This design was run with a modified .lib file in place of the original IHP SG13G2 PDK's. Gate delays, capacitances and power were changed (see the excerpt below), so these are not the results of the original IHP SG13G2. The PDK's .lef, .gds and wire RC files are unchanged.

===== src/rtl/md5_search_ctrl.sv =====
// md5_search_ctrl: issues an inclusive candidate range into the MD5 pipeline
// at one value per clock. Tracks in-flight candidates with a valid shift
// register and captures the first candidate whose comparator result hits.
module md5_search_ctrl #(
  parameter int WIDTH      = 32,
  parameter int PIPE_DEPTH = 64
) (
  input  logic             CLK,
  input  logic             RST_N,
  input  logic             start,
  input  logic             abort,
  input  logic [WIDTH-1:0] range_lo,
  input  logic [WIDTH-1:0] range_hi,
  output logic [WIDTH-1:0] counter_out,
  output logic             valid_out,
  input  logic             match_in,
  output logic             busy,
  output logic             done,
  output logic             found,
  output logic [WIDTH-1:0] found_value
);

  typedef enum logic [1:0] {
    S_IDLE  = 2'd0,
    S_RUN   = 2'd1,
    S_DRAIN = 2'd2,
    S_DONE  = 2'd3
  } state_t;

  state_t                r_state;
  state_t                w_state_next;
  logic [WIDTH-1:0]      r_issue_cnt;
  logic [WIDTH-1:0]      r_check_cnt;
  logic [WIDTH-1:0]      r_hi;
  logic [WIDTH-1:0]      r_found_value;
  logic                  r_found;
  logic [PIPE_DEPTH-1:0] r_inflight;
  logic                  w_tail;
  logic                  w_accept;
  logic                  w_hit;
  logic                  w_issue_next;
  logic                  w_drain_empty;

  // Tail of the in-flight register marks the candidate whose result is on match_in.
  assign w_tail = r_inflight[PIPE_DEPTH-1];
  // In DRAIN nothing new enters, so the register empties when all but the tail are clear.
  assign w_drain_empty = (r_inflight[PIPE_DEPTH-2:0] == '0);

  assign counter_out = r_issue_cnt;
  assign found       = r_found;
  assign found_value = r_found_value;

  // State register.
  always_ff @(posedge CLK or negedge RST_N) begin
    if (!RST_N) begin
      r_state <= S_IDLE;
    end else begin
      r_state <= w_state_next;
    end
  end

  // Next state and status outputs; abort overrides every other decision.
  always_comb begin
    w_state_next = r_state;
    valid_out    = 1'b0;
    busy         = 1'b0;
    done         = 1'b0;
    w_accept     = 1'b0;
    w_hit        = 1'b0;
    w_issue_next = 1'b0;
    case (r_state)
      S_IDLE: begin
        if (start) begin
          w_accept     = 1'b1;
          w_state_next = (range_lo > range_hi) ? S_DONE : S_RUN;
        end
      end
      S_RUN: begin
        valid_out = 1'b1;
        busy      = 1'b1;
        if (w_tail && match_in) begin
          w_hit        = 1'b1;
          w_state_next = S_DONE;
        end else if (r_issue_cnt == r_hi) begin
          // Compare before increment so the top of the counter range never wraps.
          w_state_next = S_DRAIN;
        end else begin
          w_issue_next = 1'b1;
        end
      end
      S_DRAIN: begin
        busy = 1'b1;
        if (w_tail && match_in) begin
          w_hit        = 1'b1;
          w_state_next = S_DONE;
        end else if (w_drain_empty) begin
          w_state_next = S_DONE;
        end
      end
      S_DONE: begin
        done = 1'b1;
        if (start) begin
          w_accept     = 1'b1;
          w_state_next = (range_lo > range_hi) ? S_DONE : S_RUN;
        end
      end
      default: begin
        w_state_next = S_IDLE;
      end
    endcase
    if (abort) begin
      w_state_next = S_IDLE;
      w_accept     = 1'b0;
      w_hit        = 1'b0;
      w_issue_next = 1'b0;
    end
  end

  // In-flight valid shift register; emptied on abort and on a new sweep so stale results never qualify.
  always_ff @(posedge CLK or negedge RST_N) begin
    if (!RST_N) begin
      r_inflight <= '0;
    end else if (abort || w_accept) begin
      r_inflight <= '0;
    end else begin
      r_inflight <= {r_inflight[PIPE_DEPTH-2:0], valid_out};
    end
  end

  // Issue and check counters; check_cnt follows the candidate leaving the pipeline.
  always_ff @(posedge CLK or negedge RST_N) begin
    if (!RST_N) begin
      r_issue_cnt <= '0;
      r_check_cnt <= '0;
      r_hi        <= '0;
    end else if (w_accept) begin
      r_hi        <= range_hi;
      r_check_cnt <= range_lo;
      // An empty range never issues, so counter_out keeps its previous value.
      if (w_state_next == S_RUN) begin
        r_issue_cnt <= range_lo;
      end
    end else begin
      if (w_issue_next) begin
        r_issue_cnt <= r_issue_cnt + WIDTH'(1);
      end
      if (w_tail) begin
        r_check_cnt <= r_check_cnt + WIDTH'(1);
      end
    end
  end

  // Match capture: cleared by a new sweep, set by the first hit, held through abort.
  always_ff @(posedge CLK or negedge RST_N) begin
    if (!RST_N) begin
      r_found       <= 1'b0;
      r_found_value <= '0;
    end else if (w_accept) begin
      r_found       <= 1'b0;
      r_found_value <= '0;
    end else if (w_hit) begin
      r_found       <= 1'b1;
      r_found_value <= r_check_cnt;
    end
  end

endmodule


===== config.mk =====
export PLATFORM = ihp-sg13g2
export DESIGN_NAME = md5_search_ctrl
export DESIGN_NICKNAME = d
export VERILOG_FILES = /design/src/rtl/md5_search_ctrl.sv
export SDC_FILE = /design/constraint.sdc
export NUM_CORES = 1
export LEC_CHECK = 0
export BUFFER_PORTS_ARGS = -buffer_cell sg13g2_buf_2
export CAP_MARGIN = 10
export CORE_ASPECT_RATIO = 0.9
export CORE_MARGIN = 20
export CORE_UTILIZATION = 40
export CTS_BUF_LIST = sg13g2_buf_2
export CTS_CLUSTER_SIZE = 8
export DETAILED_ROUTE_END_ITERATION = 8
export LIB_FILES = /design/modified/sg13g2_stdcell_typ_1p20V_25C.lib
export PLACE_DENSITY = 0.67
export SETUP_SLACK_MARGIN = 0.2
export SKIP_CTS_REPAIR_TIMING = 1
export SLEW_MARGIN = 40
export SYNTH_ARGS = -nofsm -noshare
export SYNTH_HDL_FRONTEND = slang
export SYNTH_SLANG_ARGS = --single-unit

===== constraint.sdc =====
create_clock -name CLK -period 3.4 [get_ports CLK]
set_input_delay 0.34 -clock CLK [delete_from_list [all_inputs] [get_ports CLK]]
set_output_delay 0.34 -clock CLK [all_outputs]
set_load 0.01 [all_outputs]

===== ihp-sg13g2_excerpts/config.mk =====
# Excerpt of ihp-sg13g2/config.mk
# A value set with ?= is a default, which the design's own settings replace.
export DONT_USE_CELLS += \
sg13g2_lgcp_1 \
sg13g2_sighold \
sg13g2_slgcp_1 \
sg13g2_dfrbp_2
export IO_PLACER_V ?= Metal2
export IO_PLACER_H ?= Metal3
export MIN_ROUTING_LAYER    ?= Metal2
export MAX_ROUTING_LAYER    ?= Metal5

===== ihp-sg13g2_excerpts/tech.lef =====
# Excerpt of ihp-sg13g2/lef/sg13g2_tech.lef
LAYER Metal2
  TYPE ROUTING ;
  DIRECTION VERTICAL ;
  PITCH 0.48 ;
  WIDTH 0.20 ;
END Metal2
LAYER Metal3
  TYPE ROUTING ;
  DIRECTION HORIZONTAL ;
  PITCH 0.42 ;
  WIDTH 0.20 ;
END Metal3
LAYER Metal4
  TYPE ROUTING ;
  DIRECTION VERTICAL ;
  PITCH 0.48 ;
  WIDTH 0.20 ;
END Metal4
LAYER Metal5
  TYPE ROUTING ;
  DIRECTION HORIZONTAL ;
  PITCH 0.42 ;
  WIDTH 0.20 ;
END Metal5
# Excerpt of ihp-sg13g2/lef/sg13g2_stdcell.lef
SITE CoreSite
  CLASS CORE ;
  SIZE 0.48 BY 3.78 ;
END CoreSite

===== ihp-sg13g2_excerpts/setRC.tcl =====
# Excerpt of ihp-sg13g2/setRC.tcl
# Resistance in kohm and capacitance in pF, per um of wire. Final timing uses extracted values instead.
set_layer_rc -layer Metal2 -resistance 2.53519E-03 -capacitance 1.69121E-04
set_layer_rc -layer Metal3 -resistance 1.54329E-03 -capacitance 1.82832E-04
set_layer_rc -layer Metal4 -resistance 6.31424E-04 -capacitance 1.66454E-04
set_layer_rc -layer Metal5 -resistance 6.84051E-04 -capacitance 8.57431E-05
set_wire_rc -signal -resistance 2.07259E-03 -capacitance 1.73072E-04
set_wire_rc -clock -resistance 2.48603E-03 -capacitance 1.44812E-04

===== ihp-sg13g2_excerpts/modified/cells.lib =====
/* Modified .lib (not the original IHP SG13G2 values) */
/* An excerpt, not the whole library; the values are the modified ones that the flow read. Cells:
   for some kinds of gate, the type with the most instances after synthesis of the first run. Some
   cells of the worst setup path after synthesis of the first run are included. Delay tables are
   given for some arcs of that path, cut to the rows and columns near its slews and loads. Of an
   arc's conditions, only those that set its delay on the path are kept. The other tables are
   samples, cut to their first index points. Everything else is left out. */
/* /design/modified/sg13g2_stdcell_typ_1p20V_25C.lib (modified) */
library (sg13g2_stdcell_typ_1p20V_25C) {
  delay_model : table_lookup;
  capacitive_load_unit (1,pf);
  leakage_power_unit : "1pW";
  time_unit : "1ns";
  voltage_unit : "1V";
  nom_voltage : 1.2;
  power_lut_template (POWER_7x7ds1) {
    variable_1 : input_transition_time;
    variable_2 : total_output_net_capacitance;
  }
  lu_table_template (TIMING_DELAY_7x7ds1) {
    variable_1 : input_net_transition;
    variable_2 : total_output_net_capacitance;
  }
  power_lut_template (passive_POWER_7x1ds1) {
    variable_1 : input_transition_time;
  }
  cell (sg13g2_a21oi_1) {
    area : 9.072;
    cell_leakage_power : 176.295;
    pin (Y) {
      direction : "output";
      function : "!((A1*A2)+B1)";
      internal_power () {
        related_pin : "B1";
        rise_power (POWER_7x7ds1) {
          index_1 ("0.0186, 0.0966");
          index_2 ("0.001, 0.0234, 0.039");
          values ( \
            "0.00288826, 0.00346453, 0.00341137", \
            "0.00281171, 0.00314401, 0.00320587" \
          );
        }
      }
    }
    pin (A1) {
      direction : "input";
      capacitance : 0.00325503;
    }
    pin (A2) {
      direction : "input";
      capacitance : 0.00329345;
    }
    pin (B1) {
      direction : "input";
      capacitance : 0.00310855;
    }
  }
  cell (sg13g2_a221oi_1) {
    area : 14.5152;
    pin (Y) {
      direction : "output";
      function : "!((A1*A2)+(B1*B2)+C1)";
      timing () {
        related_pin : "A2";
        timing_sense : negative_unate;
        timing_type : combinational;
        when : "(A1 * B1 * !B2 * !C1)";
        cell_rise (TIMING_DELAY_7x7ds1) {
          index_1 ("0.0186, 0.0966");
          index_2 ("0.001, 0.0234, 0.039");
          values ( \
            "0.176745, 0.474236, 0.678708", \
            "0.221843, 0.521206, 0.725988" \
          );
        }
      }
    }
    pin (A1) {
      direction : "input";
      capacitance : 0.00320387;
    }
    pin (A2) {
      direction : "input";
      capacitance : 0.00324267;
    }
    pin (B1) {
      direction : "input";
      capacitance : 0.00315849;
    }
    pin (B2) {
      direction : "input";
      capacitance : 0.00326224;
    }
    pin (C1) {
      direction : "input";
      capacitance : 0.00308437;
    }
  }
  cell (sg13g2_and2_1) {
    area : 9.072;
    cell_leakage_power : 184.397;
    pin (X) {
      direction : "output";
      function : "(A*B)";
    }
    pin (A) {
      direction : "input";
      capacitance : 0.00246628;
    }
    pin (B) {
      direction : "input";
      capacitance : 0.00246004;
    }
  }
  cell (sg13g2_and3_1) {
    area : 12.7008;
    pin (X) {
      direction : "output";
      function : "(A*B*C)";
      timing () {
        related_pin : "B";
        timing_sense : positive_unate;
        timing_type : combinational;
        cell_fall (TIMING_DELAY_7x7ds1) {
          index_1 ("0.0186, 0.0966");
          index_2 ("0.001, 0.0234, 0.039");
          values ( \
            "0.107679, 0.202212, 0.260029", \
            "0.168097, 0.264348, 0.322216" \
          );
        }
      }
    }
    pin (A) {
      direction : "input";
      capacitance : 0.00245965;
    }
    pin (B) {
      direction : "input";
      capacitance : 0.00243898;
    }
    pin (C) {
      direction : "input";
      capacitance : 0.00244681;
    }
  }
  cell (sg13g2_buf_1) {
    area : 7.2576;
    cell_leakage_power : 195.261;
    pin (X) {
      direction : "output";
      function : "A";
    }
    pin (A) {
      direction : "input";
      capacitance : 0.00183335;
    }
  }
  cell (sg13g2_buf_4) {
    area : 14.5152;
    pin (X) {
      direction : "output";
      function : "A";
      timing () {
        related_pin : "A";
        timing_sense : positive_unate;
        timing_type : combinational;
        cell_fall (TIMING_DELAY_7x7ds1) {
          index_1 ("0.0186, 0.0966, 0.174, 0.3294");
          index_2 ("0.001, 0.0936, 0.156");
          values ( \
            "0.0761824, 0.154508, 0.197712", \
            "0.121811, 0.201367, 0.244762", \
            "0.15192, 0.234022, 0.277378", \
            "0.194766, 0.282776, 0.326283" \
          );
        }
      }
    }
    pin (A) {
      direction : "input";
      capacitance : 0.00299874;
    }
  }
  cell (sg13g2_dfrbpq_1) {
    area : 48.9888;
    cell_leakage_power : 1179.29;
    pin (Q) {
      direction : "output";
      function : "IQ";
      timing () {
        related_pin : "CLK";
        timing_sense : non_unate;
        timing_type : rising_edge;
        cell_rise (TIMING_DELAY_7x7ds1) {
          index_1 ("0.0186, 0.0966, 0.174");
          index_2 ("0.001, 0.0234");
          values ( \
            "0.254789, 0.361136", \
            "0.316029, 0.423314", \
            "0.35787, 0.464957" \
          );
        }
      }
    }
    pin (CLK) {
      direction : "input";
      capacitance : 0.00271429;
      internal_power () {
        rise_power (passive_POWER_7x1ds1) {
          index_1 ("0.0186, 0.0966, 0.174");
          values ( \
            "0.0134771, 0.0130058, 0.013038" \
          );
        }
      }
    }
    pin (D) {
      direction : "input";
      capacitance : 0.00139123;
    }
    pin (RESET_B) {
      direction : "input";
      capacitance : 0.00498493;
    }
    ff (IQ,IQN) {
      clear : "RESET_B'";
      clocked_on : "CLK";
      next_state : "D";
    }
  }
  cell (sg13g2_inv_1) {
    area : 5.4432;
    cell_leakage_power : 110.256;
    pin (Y) {
      direction : "output";
      function : "!(A)";
      timing () {
        related_pin : "A";
        timing_sense : negative_unate;
        timing_type : combinational;
        cell_rise (TIMING_DELAY_7x7ds1) {
          index_1 ("0.0186, 0.0966");
          index_2 ("0.001, 0.0234");
          values ( \
            "0.0215929, 0.0891417", \
            "0.0418251, 0.133748" \
          );
        }
      }
    }
    pin (A) {
      direction : "input";
      capacitance : 0.00266673;
    }
  }
  cell (sg13g2_mux2_1) {
    area : 18.144;
    cell_leakage_power : 391.679;
    pin (X) {
      direction : "output";
      function : "(!S*A0)+(S*A1)";
      timing () {
        related_pin : "A0";
        timing_sense : positive_unate;
        timing_type : combinational;
        cell_rise (TIMING_DELAY_7x7ds1) {
          index_1 ("0.0186, 0.0966, 0.174");
          index_2 ("0.001, 0.0234, 0.039");
          values ( \
            "0.0855388, 0.162, 0.210062", \
            "0.12399, 0.200812, 0.248977", \
            "0.150155, 0.227944, 0.276265" \
          );
        }
      }
    }
    pin (A0) {
      direction : "input";
      capacitance : 0.00322544;
    }
    pin (A1) {
      direction : "input";
      capacitance : 0.00334615;
    }
    pin (S) {
      direction : "input";
      capacitance : 0.00585836;
    }
  }
  cell (sg13g2_nand2_1) {
    area : 7.2576;
    cell_leakage_power : 131.618;
    pin (Y) {
      direction : "output";
      function : "!(A*B)";
    }
    pin (A) {
      direction : "input";
      capacitance : 0.00256848;
    }
    pin (B) {
      direction : "input";
      capacitance : 0.00265053;
    }
  }
  cell (sg13g2_nand4_1) {
    area : 10.8864;
    pin (Y) {
      direction : "output";
      function : "!(A*B*C*D)";
      timing () {
        related_pin : "C";
        timing_sense : negative_unate;
        timing_type : combinational;
        cell_fall (TIMING_DELAY_7x7ds1) {
          index_1 ("0.0186, 0.0966");
          index_2 ("0.001, 0.0234");
          values ( \
            "0.114825, 0.372815", \
            "0.152018, 0.416298" \
          );
        }
      }
    }
    pin (A) {
      direction : "input";
      capacitance : 0.00255522;
    }
    pin (B) {
      direction : "input";
      capacitance : 0.0026792;
    }
    pin (C) {
      direction : "input";
      capacitance : 0.00269587;
    }
    pin (D) {
      direction : "input";
      capacitance : 0.00266941;
    }
  }
  cell (sg13g2_nor2_1) {
    area : 7.2576;
    cell_leakage_power : 159.213;
    pin (Y) {
      direction : "output";
      function : "!(A+B)";
    }
    pin (A) {
      direction : "input";
      capacitance : 0.00334475;
    }
    pin (B) {
      direction : "input";
      capacitance : 0.00321097;
    }
  }
  cell (sg13g2_nor4_2) {
    area : 21.7728;
    pin (Y) {
      direction : "output";
      function : "!(A+B+C+D)";
      timing () {
        related_pin : "A";
        timing_sense : negative_unate;
        timing_type : combinational;
        cell_rise (TIMING_DELAY_7x7ds1) {
          index_1 ("0.0186, 0.0966, 0.174");
          index_2 ("0.001, 0.0468");
          values ( \
            "0.141229, 0.490365", \
            "0.173558, 0.523392", \
            "0.194709, 0.548201" \
          );
        }
      }
    }
    pin (A) {
      direction : "input";
      capacitance : 0.00633477;
    }
    pin (B) {
      direction : "input";
      capacitance : 0.00628888;
    }
    pin (C) {
      direction : "input";
      capacitance : 0.00623927;
    }
    pin (D) {
      direction : "input";
      capacitance : 0.00608737;
    }
  }
  cell (sg13g2_o21ai_1) {
    area : 9.072;
    cell_leakage_power : 298.87;
    pin (Y) {
      direction : "output";
      function : "!((A1+A2)*B1)";
      timing () {
        related_pin : "A1";
        timing_sense : negative_unate;
        timing_type : combinational;
        cell_rise (TIMING_DELAY_7x7ds1) {
          index_1 ("0.0186, 0.0966, 0.174");
          index_2 ("0.001, 0.0234, 0.039");
          values ( \
            "0.0995938, 0.333204, 0.493166", \
            "0.142069, 0.381488, 0.541871", \
            "0.169687, 0.42281, 0.583781" \
          );
        }
      }
    }
    pin (A1) {
      direction : "input";
      capacitance : 0.00333783;
    }
    pin (A2) {
      direction : "input";
      capacitance : 0.00330719;
    }
    pin (B1) {
      direction : "input";
      capacitance : 0.00317753;
    }
  }
  cell (sg13g2_or2_1) {
    area : 9.072;
    cell_leakage_power : 207.96;
    pin (X) {
      direction : "output";
      function : "(A+B)";
    }
    pin (A) {
      direction : "input";
      capacitance : 0.00269094;
    }
    pin (B) {
      direction : "input";
      capacitance : 0.00250386;
    }
  }
  cell (sg13g2_or4_1) {
    area : 14.5152;
    pin (X) {
      direction : "output";
      function : "(A+B+C+D)";
      timing () {
        related_pin : "A";
        timing_sense : positive_unate;
        timing_type : combinational;
        cell_fall (TIMING_DELAY_7x7ds1) {
          index_1 ("0.0186, 0.0966, 0.174, 0.3294");
          index_2 ("0.001, 0.0234");
          values ( \
            "0.299983, 0.44", \
            "0.342141, 0.482124", \
            "0.372552, 0.513543", \
            "0.417917, 0.562375" \
          );
        }
      }
    }
    pin (A) {
      direction : "input";
      capacitance : 0.00282076;
    }
    pin (B) {
      direction : "input";
      capacitance : 0.00272189;
    }
    pin (C) {
      direction : "input";
      capacitance : 0.00268619;
    }
    pin (D) {
      direction : "input";
      capacitance : 0.0025967;
    }
  }
  cell (sg13g2_xnor2_1) {
    area : 14.5152;
    cell_leakage_power : 257.092;
    pin (Y) {
      direction : "output";
      function : "!(A^B)";
      timing () {
        related_pin : "B";
        timing_sense : positive_unate;
        timing_type : combinational;
        when : "A";
        cell_rise (TIMING_DELAY_7x7ds1) {
          index_1 ("0.0186, 0.0966");
          index_2 ("0.001, 0.0234, 0.039");
          values ( \
            "0.077602, 0.153781, 0.202583", \
            "0.114377, 0.192275, 0.24153" \
          );
        }
      }
      internal_power () {
        related_pin : "B";
        rise_power (POWER_7x7ds1) {
          index_1 ("0.0186, 0.0966");
          index_2 ("0.001, 0.0234, 0.039");
          values ( \
            "0.0125684, 0.0125161, 0.012231", \
            "0.0120356, 0.0122847, 0.0122242" \
          );
        }
      }
    }
    pin (A) {
      direction : "input";
      capacitance : 0.00460987;
    }
    pin (B) {
      direction : "input";
      capacitance : 0.00417241;
    }
  }
}

The following results are with the modified .lib, not the original.
# ---- Word-level counts from Yosys, hierarchy flattened
# Index checks and enable logic that the tools add are counted.
dict set report op_classes {
  add_sub_neg 2
  order_cmp 1
  n_eq_ne 6
  muxes 31
  reduce_logical 10
}
# op count
set ops {}
lappend ops {{32-bit 2-to-1 mux} 7}
lappend ops {{32-bit by 1-bit adder with 32-bit output, second input constant} 2}
lappend ops {{64-bit 2-to-1 mux} 1}
lappend ops {{63-bit zero test} 1}
lappend ops {{32-bit == test} 1}
lappend ops {{32-bit > comparator} 1}
lappend ops {{1-bit 2-to-1 mux} 15}
lappend ops {{2-bit 2-to-1 mux} 7}
lappend ops {{2-bit case mux with 3 select lines} 1}
lappend ops {{2-bit nonzero test} 3}
lappend ops {{2-bit by 1-bit == test with 1-bit output, second input constant} 2}
lappend ops {{2-bit == test, second input constant} 2}
lappend ops {{2-bit OR reduction} 2}
lappend ops {{2-bit zero test} 1}
lappend ops {{2-bit by 1-bit inequality test with 1-bit output, second input constant} 1}
lappend ops {{2-bit AND reduction} 1}
lappend ops {{1-bit logical AND} 1}
lappend ops {{1-bit logical OR} 1}
dict set report word_totals {
  ff_bits 195
  inputBits 69
  output_inout_bits 68
}

# ---- Longest topological paths before layout
# Gate-level depths: netlist of the first run.
dict set report depth {
  word_depth 8
  depth_mapped 13
}

# ---- Worst setup path before layout of the first run
# No wires, ideal clock.
dict set report synth_path {
  kind {input port to flip-flop}
  start {input port range_hi[29]}
  end {register r_issue_cnt[11] (netlist: counter_out[11])}
  setup_time_ps 255
  t_arrival_ps 2283
  required_time_ps 3145
  path_slack_ps 862
  path_stages 11
  path_buffers 4
  cell_sequence {buf_8 xnor2_1 nand4_1 or4_1 nor4_2 a221oi_1 buf_4 buf_2 buf_2 and3_1 a221oi_1}
}
dict set report synth_via {
  elab_chain_len 8
}
# item line
set synth_rtl {}
lappend synth_rtl {{start, declared} 13} ;# input logic [WIDTH-1:0] range_hi,
lappend synth_rtl {{32-bit > comparator} {75, 104}}
lappend synth_rtl {{2-bit 2-to-1 mux} {75, 104}}
lappend synth_rtl {{2-bit 2-to-1 mux} {73, 102}}
lappend synth_rtl {{2-bit case mux with 3 select lines} 71} ;# case (r_state)
lappend synth_rtl {{2-bit 2-to-1 mux} 111} ;# if (abort) begin
lappend synth_rtl {{2-bit by 1-bit == test with 1-bit output} 140} ;# if (w_state_next == S_RUN) begin
lappend synth_rtl {{2-bit by 1-bit inequality test with 1-bit output (no line)} --}
lappend synth_rtl {{2-bit AND reduction (no line)} --}
lappend synth_rtl {{end signal, assigned} 141} ;# r_issue_cnt <= range_lo;
lappend synth_rtl {{end signal, assigned} 145} ;# r_issue_cnt <= r_issue_cnt + WIDTH'(1);
lappend synth_rtl {{end, declared} 32} ;# logic [WIDTH-1:0] r_issue_cnt;
# Every way passes these cells.
# A chain may end at the register's enable or synchronous reset.

# ---- Final worst setup path of the first run
dict set report layout_path {
  start {register r_issue_cnt[9] (netlist: counter_out[9])}
  end {register r_issue_cnt[3] (netlist: counter_out[3])}
}
dict set report layout_via {
  elab_chain_len 8
}
# item line
set layout_rtl {}
lappend layout_rtl {{32-bit == test (*)} 84} ;# end else if (r_issue_cnt == r_hi) begin
lappend layout_rtl {{2-bit 2-to-1 mux} 84}
lappend layout_rtl {{2-bit 2-to-1 mux} 81} ;# if (w_tail && match_in) begin
lappend layout_rtl {{2-bit case mux with 3 select lines} 71}
lappend layout_rtl {{2-bit 2-to-1 mux} 111}
lappend layout_rtl {{2-bit by 1-bit == test with 1-bit output} 140}
lappend layout_rtl {{2-bit by 1-bit inequality test with 1-bit output (no line)} --}
lappend layout_rtl {{2-bit AND reduction (no line) (*)} --}
# Every way passes the cells marked *; elsewhere a longest branch is shown, timed or not.

# ---- The excerpt's cells in the synthesized netlist of the first run
# cell count total_area_um2
set synth_cell_usage {}
lappend synth_cell_usage {dfrbpq_1 195 9552.8}
lappend synth_cell_usage {nand2_1 87 631.4}
lappend synth_cell_usage {a21oi_1 81 734.8}
lappend synth_cell_usage {o21ai_1 81 734.8}
lappend synth_cell_usage {and2_1 76 689.5}
lappend synth_cell_usage {buf_1 75 544.3}
lappend synth_cell_usage {inv_1 69 375.6}
lappend synth_cell_usage {nor2_1 64 464.5}
lappend synth_cell_usage {xnor2_1 62 899.9}
lappend synth_cell_usage {nand4_1 33 359.3}
lappend synth_cell_usage {mux2_1 27 489.9}
lappend synth_cell_usage {and3_1 21 266.7}
lappend synth_cell_usage {a221oi_1 19 275.8}
lappend synth_cell_usage {or2_1 10 90.7}
lappend synth_cell_usage {or4_1 4 58.1}
lappend synth_cell_usage {buf_4 3 43.5}
lappend synth_cell_usage {nor4_2 1 21.8}
lappend synth_cell_usage {{types not in the excerpt (15)} 267 2879.2}
lappend synth_cell_usage {{all cells} 1175 19112.6}

# ---- Worst setup path after synthesis of the first run, arc by arc
# No wires, ideal clock.
dict set report synth_path_start {
  kind {input port to flip-flop}
  port_arrival_ns 0.3400
}
# cell arc edge_in_out input_slew_ns fanout output_load_pF arc_delay_ns t_out_ns
set synth_path_arcs {}
lappend synth_path_arcs {buf_8 A->X rise->rise 0.0000 5 0.0168 0.0647 0.4047}
lappend synth_path_arcs {xnor2_1 B->Y rise->rise 0.0258 1 0.0028 0.0871 0.4918}
lappend synth_path_arcs {nand4_1 C->Y rise->fall 0.0623 2 0.0056 0.1896 0.6814}
lappend synth_path_arcs {or4_1 A->X fall->fall 0.1503 4 0.0165 0.4606 1.1420}
lappend synth_path_arcs {nor4_2 A->Y fall->rise 0.1372 2 0.0068 0.2294 1.3714}
lappend synth_path_arcs {a221oi_1 B2->Y rise->fall 0.1750 1 0.0029 0.1642 1.5356}
lappend synth_path_arcs {buf_4 A->X fall->fall 0.1171 4 0.0088 0.1365 1.6721}
lappend synth_path_arcs {buf_2 A->X fall->fall 0.0314 10 0.0277 0.1256 1.7976}
lappend synth_path_arcs {buf_2 A->X fall->fall 0.0665 10 0.0245 0.1407 1.9384}
lappend synth_path_arcs {and3_1 B->X fall->fall 0.0620 1 0.0032 0.1506 2.0890}
lappend synth_path_arcs {a221oi_1 A2->Y fall->rise 0.0392 1 0.0014 0.1937 2.2828}
dict set report synth_path_end {
  t_arrival_ns 2.2828
  required_time_ns 3.1450
  path_slack_ns 0.8622
}

The following results are with the modified .lib, not the original.
==> flow_summary.yaml, run 1 <==
placement:
  gp_congestion: 0.5165
  dp.cells: 1338
  dp_hpwl_um: 37230
  preCtsSetupSlack_ns: 0.2046
  port_buffers: 136
  place_area_um2: 20440
synth:
  yosysSeqAreaShare_pct: 49.98
  synth_area_per_cell_um2: 16.27
  ys_types: 32
  ys_ff_latch: 195
  synth_nets: 1244
  synth_warnings: 1
  netlist_area_um2: 19110
  syn_inst: 1175
final_layout:
  final_cells: 1417
  diodes: 0
  nets: 1485
  synthToLayoutAreaGrowth_pct: 11.71
  drive_above_1_share_pct: 14.33
  utilization_pct: 45.50
  fin_area_um2: 21350
grt:
  grt_use_total_pct: 8.797
  grt-ovfl-total: 0
  grt_max_degree: 17
  grt_pass1_vias: 9355
  antenna_found_initial: 0
  grt_pass1_wl_um: 67510
power:
  p_per_area_nw_per_um2: 336.9
  leakagePower_nw: 2469
  vdd.ir_drop.worst_mv: 5.432
  p_total_mw: 7.194
drt:
  via_count: 9120
  wl_metal3_um: 22650
  totalWireLength_um: 45620
  wl_metal2_um: 21860
  drc: 0
  ant_nets: 0
  wl_per_cell_um: 32.20
  dr.max_layer_used: "Metal5"
  routed-wl-metal4_um: 1099
  drt_iter0_markers: 468
  via_per_inst: 6.436
  dr.pass1.iters: 4
die:
  die_w_um: 270.4
  dieArea_um2: 66890
  core_um2: 46930
  initial_core_util_pct: 40.73
  taps: 0
  row_count: 54
  die_h_um: 247.4
  io_pins: 137
timing:
  min_period_over_period_pct: 90.41
  setup_slack_ns: 0.3261
  fin_tns_setup_ns: 0
  setup_viol: 0
  drv_slew: 0
  rsz0062_at_grt: "no"
  tightest_slew_ns: 0.5405
  fmax_ghz: 0.3253
  fin_worst_skew_ns: 0.03419
  period_needed_ns: 3.074
  hold_slack_ns: 0.08368
  relSlewSlack_pct: 78.45
  drv_fanout: 1
  hold_viol_final: 0
hold_path:
  worstHoldPathType: "primary input to flop"
clock_network:
  tritoncts: "done"
  cts_buffer_depth: 3
  clk_latency_ns: 0.55
  clock_sinks: 195
  cts_buffers: 49
  cts_max_level: 5
  clk_pin_slew_ns: 0.10
  cts_root_buf: "buf_2"
flow_run:
  drv_cap: 0
critical_path:
  crit_arrival_ns: 3.42
  cp_common_cell: "buf_2"
  criticalPathCategory: "flop to flop"
  cp.required_ns: 3.74
  critPathMaxStageDelay_ns: 0.37
  crit_buf_inv: 4
  cp-end-kind: "flop"
  cp-start-kind: "flop"
  worstPathMaxFanout: 8
  critical_path.top_delay_family: "compound AO/OA/AOI/OAI gates"
  cp_cell_sequence: "buf_2, xnor2_1, nand4_1, nor4_2, a21oi_1, a221oi_1, buf_2, buf_2, buf_1, nand3_1, o21ai_1, a21o_1"
  slowest_stage: "nand4_1"
run_status:
  outcome: "complete, but fails checks"
  violations: "fanout limit"
## worst reg2reg max path, delay by kind of cell, from the launching register on
| kind | cells | stage delay (ns) |
|---|---|---|
| simple gates | 3 | 0.79 |
| flops | 1 | 0.36 |
| xor+xnor | 1 | 0.21 |
| buf+inv | 4 | 0.73 |
| compound gates | 4 | 0.80 |
## final timing paths
kind | start | to | slack (ns) | cells after the start
max in group asynchronous | RST_N | r_check_cnt[12]$_DFFE_PN0P_ | 2.14 | 5
setup / recovery | counter_out[9]$_DFFE_PN0P_ | counter_out[3]$_DFFE_PN0P_ | 0.33 | 12
setup reg to reg | counter_out[9]$_DFFE_PN0P_ | counter_out[3]$_DFFE_PN0P_ | 0.33 | 12
hold / removal | range_hi[30] | r_hi[30]$_DFFE_PN0P_ | 0.08 | 3
min in group asynchronous | RST_N | found_value[24]$_DFFE_PN0P_ | 0.14 | 1
hold reg to reg | r_inflight[11]$_DFF_PN0_ | r_inflight[12]$_DFF_PN0_ | 0.46 | 1
## synth_stat cells (all sizes together)
| master | number | area (µm²) |
|---|---|---|
| and4 | 8 | 116.1 |
| nand3b | 6 | 76.20 |
| nand3 | 54 | 489.9 |
| nor4 | 26 | 293.9 |
| and3 | 21 | 266.7 |
| nand2b | 24 | 217.7 |
| a21o | 51 | 647.7 |
| or4 | 4 | 58.06 |
| inv | 69 | 375.6 |
| or3 | 4 | 50.80 |
| a221oi | 19 | 275.8 |
| buf | 110 | 907.2 |
| a22oi | 7 | 75.94 |
| xor2 | 17 | 246.8 |
| or2 | 10 | 90.72 |
| and2 | 76 | 689.5 |
| dfrbpq | 195 | 9553 |
| nor2 | 64 | 464.5 |
| xnor2 | 62 | 899.9 |
| nor2b | 13 | 117.9 |
| a21oi | 83 | 763.9 |
| mux2 | 27 | 489.9 |
| nand4 | 33 | 359.3 |
| nor3 | 23 | 208.7 |
| o21ai | 81 | 734.8 |
| nand2 | 88 | 642.3 |
## metal layers
metal	GRT usage, %	vias to the layer above
Metal1	-	4619
Metal3	15.70	180
Metal4	0.1547	3
Metal2	19.70	4318
Metal5	0	-
## registers in the layout, indices dropped and copies added, names as in the netlist
name and flops:
found 1, r_hi 32, found_value 32, r_inflight 64, counter_out 32, r_state 2, r_check_cnt 32
## logic make-up after synthesis
family / count (synthesis) / share of synthesized area [%]
mux: 27 / 2.563
compound gates: 241 / 13.07
xor+xnor: 79 / 6.000
simple gates: 454 / 21.67
buf+inv: 179 / 6.712
flops: 195 / 49.98
## report_power, final
part           switching [mW]  internal (mW)
Clock                   0.507          0.343
Combinational           0.796          0.841
Sequential              0.306           4.40
## cell usage in the layout, fill, tap and decap left out, drive strengths merged
cell type	n
nor4	26
and4	8
a21oi	83
nor3	23
a21o	51
dfrbpq	195
or3	4
nor2b	13
nand3b	6
nand2	88
inv	72
xor2	17
or4	4
nand3	54
buf	324
and2	76
a221oi	19
dlygate4sd3	25
and3	21
nand2b	24
nand4	33
xnor2	62
mux2	27
nor2	64
o21ai	81
or2	10
a22oi	7
## layout make-up
class | instances | area [µm²]
Inverter | 69 | 375.6
Fill cell | 2819 | 25580
Clock inverter | 3 | 16.33
Sequential cell | 195 | 9553
Multi-Input combinational cell | 801 | 8290
Clock buffer | 49 | 444.5
Timing Repair Buffer | 300 | 2673
Note: power is estimated with default switching activity, not from simulation.
==> inputs of run 2 (changes only) <==
RECOVER_POWER = 50   (was default)
The following results are with the modified .lib, not the original.
==> run 2 against run 1 <==
Against the previous run: the flow still finishes with violations (fanout limit); sequential power about the same; die area unchanged; utilization decreased by 0.13 points; final cell count unchanged; maximum frequency increased by 0.79%; global-route usage unchanged; setup slack improved by 0.024 ns; sequential cell count unchanged; non-clock buffer count unchanged; via count increased by 0.63%; total power about the same; design area decreased by 0.29%; critical path type unchanged.
==> flow_summary.yaml, run 2 (synthesized netlist as in run 1, its figures left out) <==
die:
  core_um2: 46930
  die_h_um: 247.4
  taps: 0
  dieArea_um2: 66890
  row_count: 54
  io_pins: 137
  die_w_um: 270.4
  initial_core_util_pct: 40.73
hold_path:
  worstHoldPathType: "primary input to flop"
  hp-start: "range_hi[30]"
power:
  p_int_mw: 5.582
  p_clk_share_pct: 11.9
  p_per_area_nw_per_um2: 337.9
  leakagePower_nw: 2466
  p_switching_mw: 1.608
  power_frac_comb_pct: 22.7
  p_sw_share_pct: 22.36
  vdd.ir_drop.worst_mv: 5.436
  power.share.sequential_pct: 65.4
clock_network:
  clock_sinks: 195
  cts_buffers: 49
  cts_max_level: 5
  cts_buffer_depth: 3
  cts_root_buf: "buf_2"
  tritoncts: "done"
  clk_latency_ns: 0.56
  clk_pin_slew_ns: 0.09
critical_path:
  criticalPathCategory: "flop to flop"
  cp-start-kind: "flop"
  worstPathMaxFanout: 8
  crit_arrival_ns: 3.40
  reg2reg_from: "counter_out[9]$_DFFE_PN0P_"
  cp-end-kind: "flop"
  cp.required_ns: 3.75
  cp-startpoint: "counter_out[9]$_DFFE_PN0P_"
final_layout:
  multi_input_area_um2: 8290
  largest_register_ff_count: 64
  drive_above_1_share_pct: 11.93
  ff_latch_area_um2: 9553
  fillers: 2832
  final_cell_mix: "dfrbpq_1 (195), buf_2 (163), buf_1 (161), nand2_1 (87)"
  final_common_cell: "dfrbpq_1"
  synthToLayoutAreaGrowth_pct: 11.39
  top_register: "r_inflight"
  diodes: 0
  nets: 1485
drt:
  ant_nets: 0
  dr.pass1.iters: 5
  totalWireLength_um: 45560
  drt_iter0_markers: 462
  wl_per_cell_um: 32.15
  via_per_inst: 6.476
  via_count: 9177
  drc: 0
timing:
  fin_worst_skew_ns: 0.02978
  hold_viol_final: 0
  tightest_slew_ns: 0.5299
  setup_slack_ns: 0.3502
  rsz0062_at_grt: "no"
  min_period_over_period_pct: 89.70
  fin_tns_setup_ns: 0
  fmax_ghz: 0.3279
  period_needed_ns: 3.050
  drv_fanout: 1
  drv_slew: 0
  setup_viol: 0
  relSlewSlack_pct: 78.87
flow_run:
  drv_cap: 0
placement:
  preCtsSetupSlack_ns: 0.2046
  gp_congestion: 0.5165
  dp_hpwl_um: 37230
  port_buffers: 136
grt:
  grt_max_degree: 17
  antenna_found_initial: 0
  grt-ovfl-total: 0
  grt_pass1_vias: 9355
  grt_use_total_pct: 8.797
  grt_pass1_wl_um: 67510
run_status:
  violations: "fanout limit"
  outcome: "complete, but fails checks"
## run 2: critical path, cell delays in order (launching register included)
cell      delay (ns)
dfrbpq_1        0.36
buf_2           0.17
xnor2_1         0.20
nand4_1         0.35
nor4_2          0.25
a21oi_1         0.18
a221oi_1        0.27
buf_2           0.17
buf_2           0.15
buf_1           0.22
nand3_1         0.17
o21ai_1         0.19
a21o_1          0.16
## run 2: through the flow
step                      util (%)  cell area [µm²]  instances  hold WS, ns  power, mW
final                        45.36            21290       1417      0.07713      7.193
after global routing         45.36            21290       1417     0.004169      7.444
after CTS                    44.55            20910       1390     0.008315      7.141
after detailed placement     43.56            20440       1338       0.4452      6.378
after global placement       43.56            20440       1338       0.4409      6.352
after floorplan                  -            19110       1175       0.4339      5.801
## run 2: path summary, 6_finish.rpt
path	endpoint	slack (ns)	cells after the start
max	counter_out[3]$_DFFE_PN0P_	0.35	12
min	r_hi[30]$_DFFE_PN0P_	0.08	3
max reg2reg	counter_out[3]$_DFFE_PN0P_	0.35	12
min reg2reg	r_inflight[12]$_DFF_PN0_	0.47	1
max in group asynchronous	r_check_cnt[12]$_DFFE_PN0P_	2.05	5
min in group asynchronous	found_value[24]$_DFFE_PN0P_	0.24	1
## run 2: power by group through the flow
stage	logic [mW]	clock network (mW)	registers, mW
after floorplan	1.15	0	4.65
after global placement	1.57	0	4.78
after detailed placement	1.59	0	4.78
after CTS	1.60	0.849	4.69
after global routing	1.77	0.941	4.73
final	1.63	0.854	4.70
## run 2: cell type report
cell class	instances	share of cell area, %
Clock buffer	49	2.088
Clock inverter	3	0.07670
Inverter	69	1.764
Multi-Input combinational cell	801	38.94
Sequential cell	195	44.87
Timing Repair Buffer	300	12.26
## run 2: per-layer routing
| layer | vias up | part of all wire [%] | wire, µm | track usage [%] |
|---|---|---|---|---|
| Metal2 | 4336 | 47 | 21610 | 19.70 |
| Metal1 | 4619 | - | - | - |
| Metal4 | 10 | 3.0 | 1345 | 0.1547 |
| Metal5 | - | 0.13 | 59 | 0 |
| Metal3 | 212 | 49 | 22540 | 15.70 |
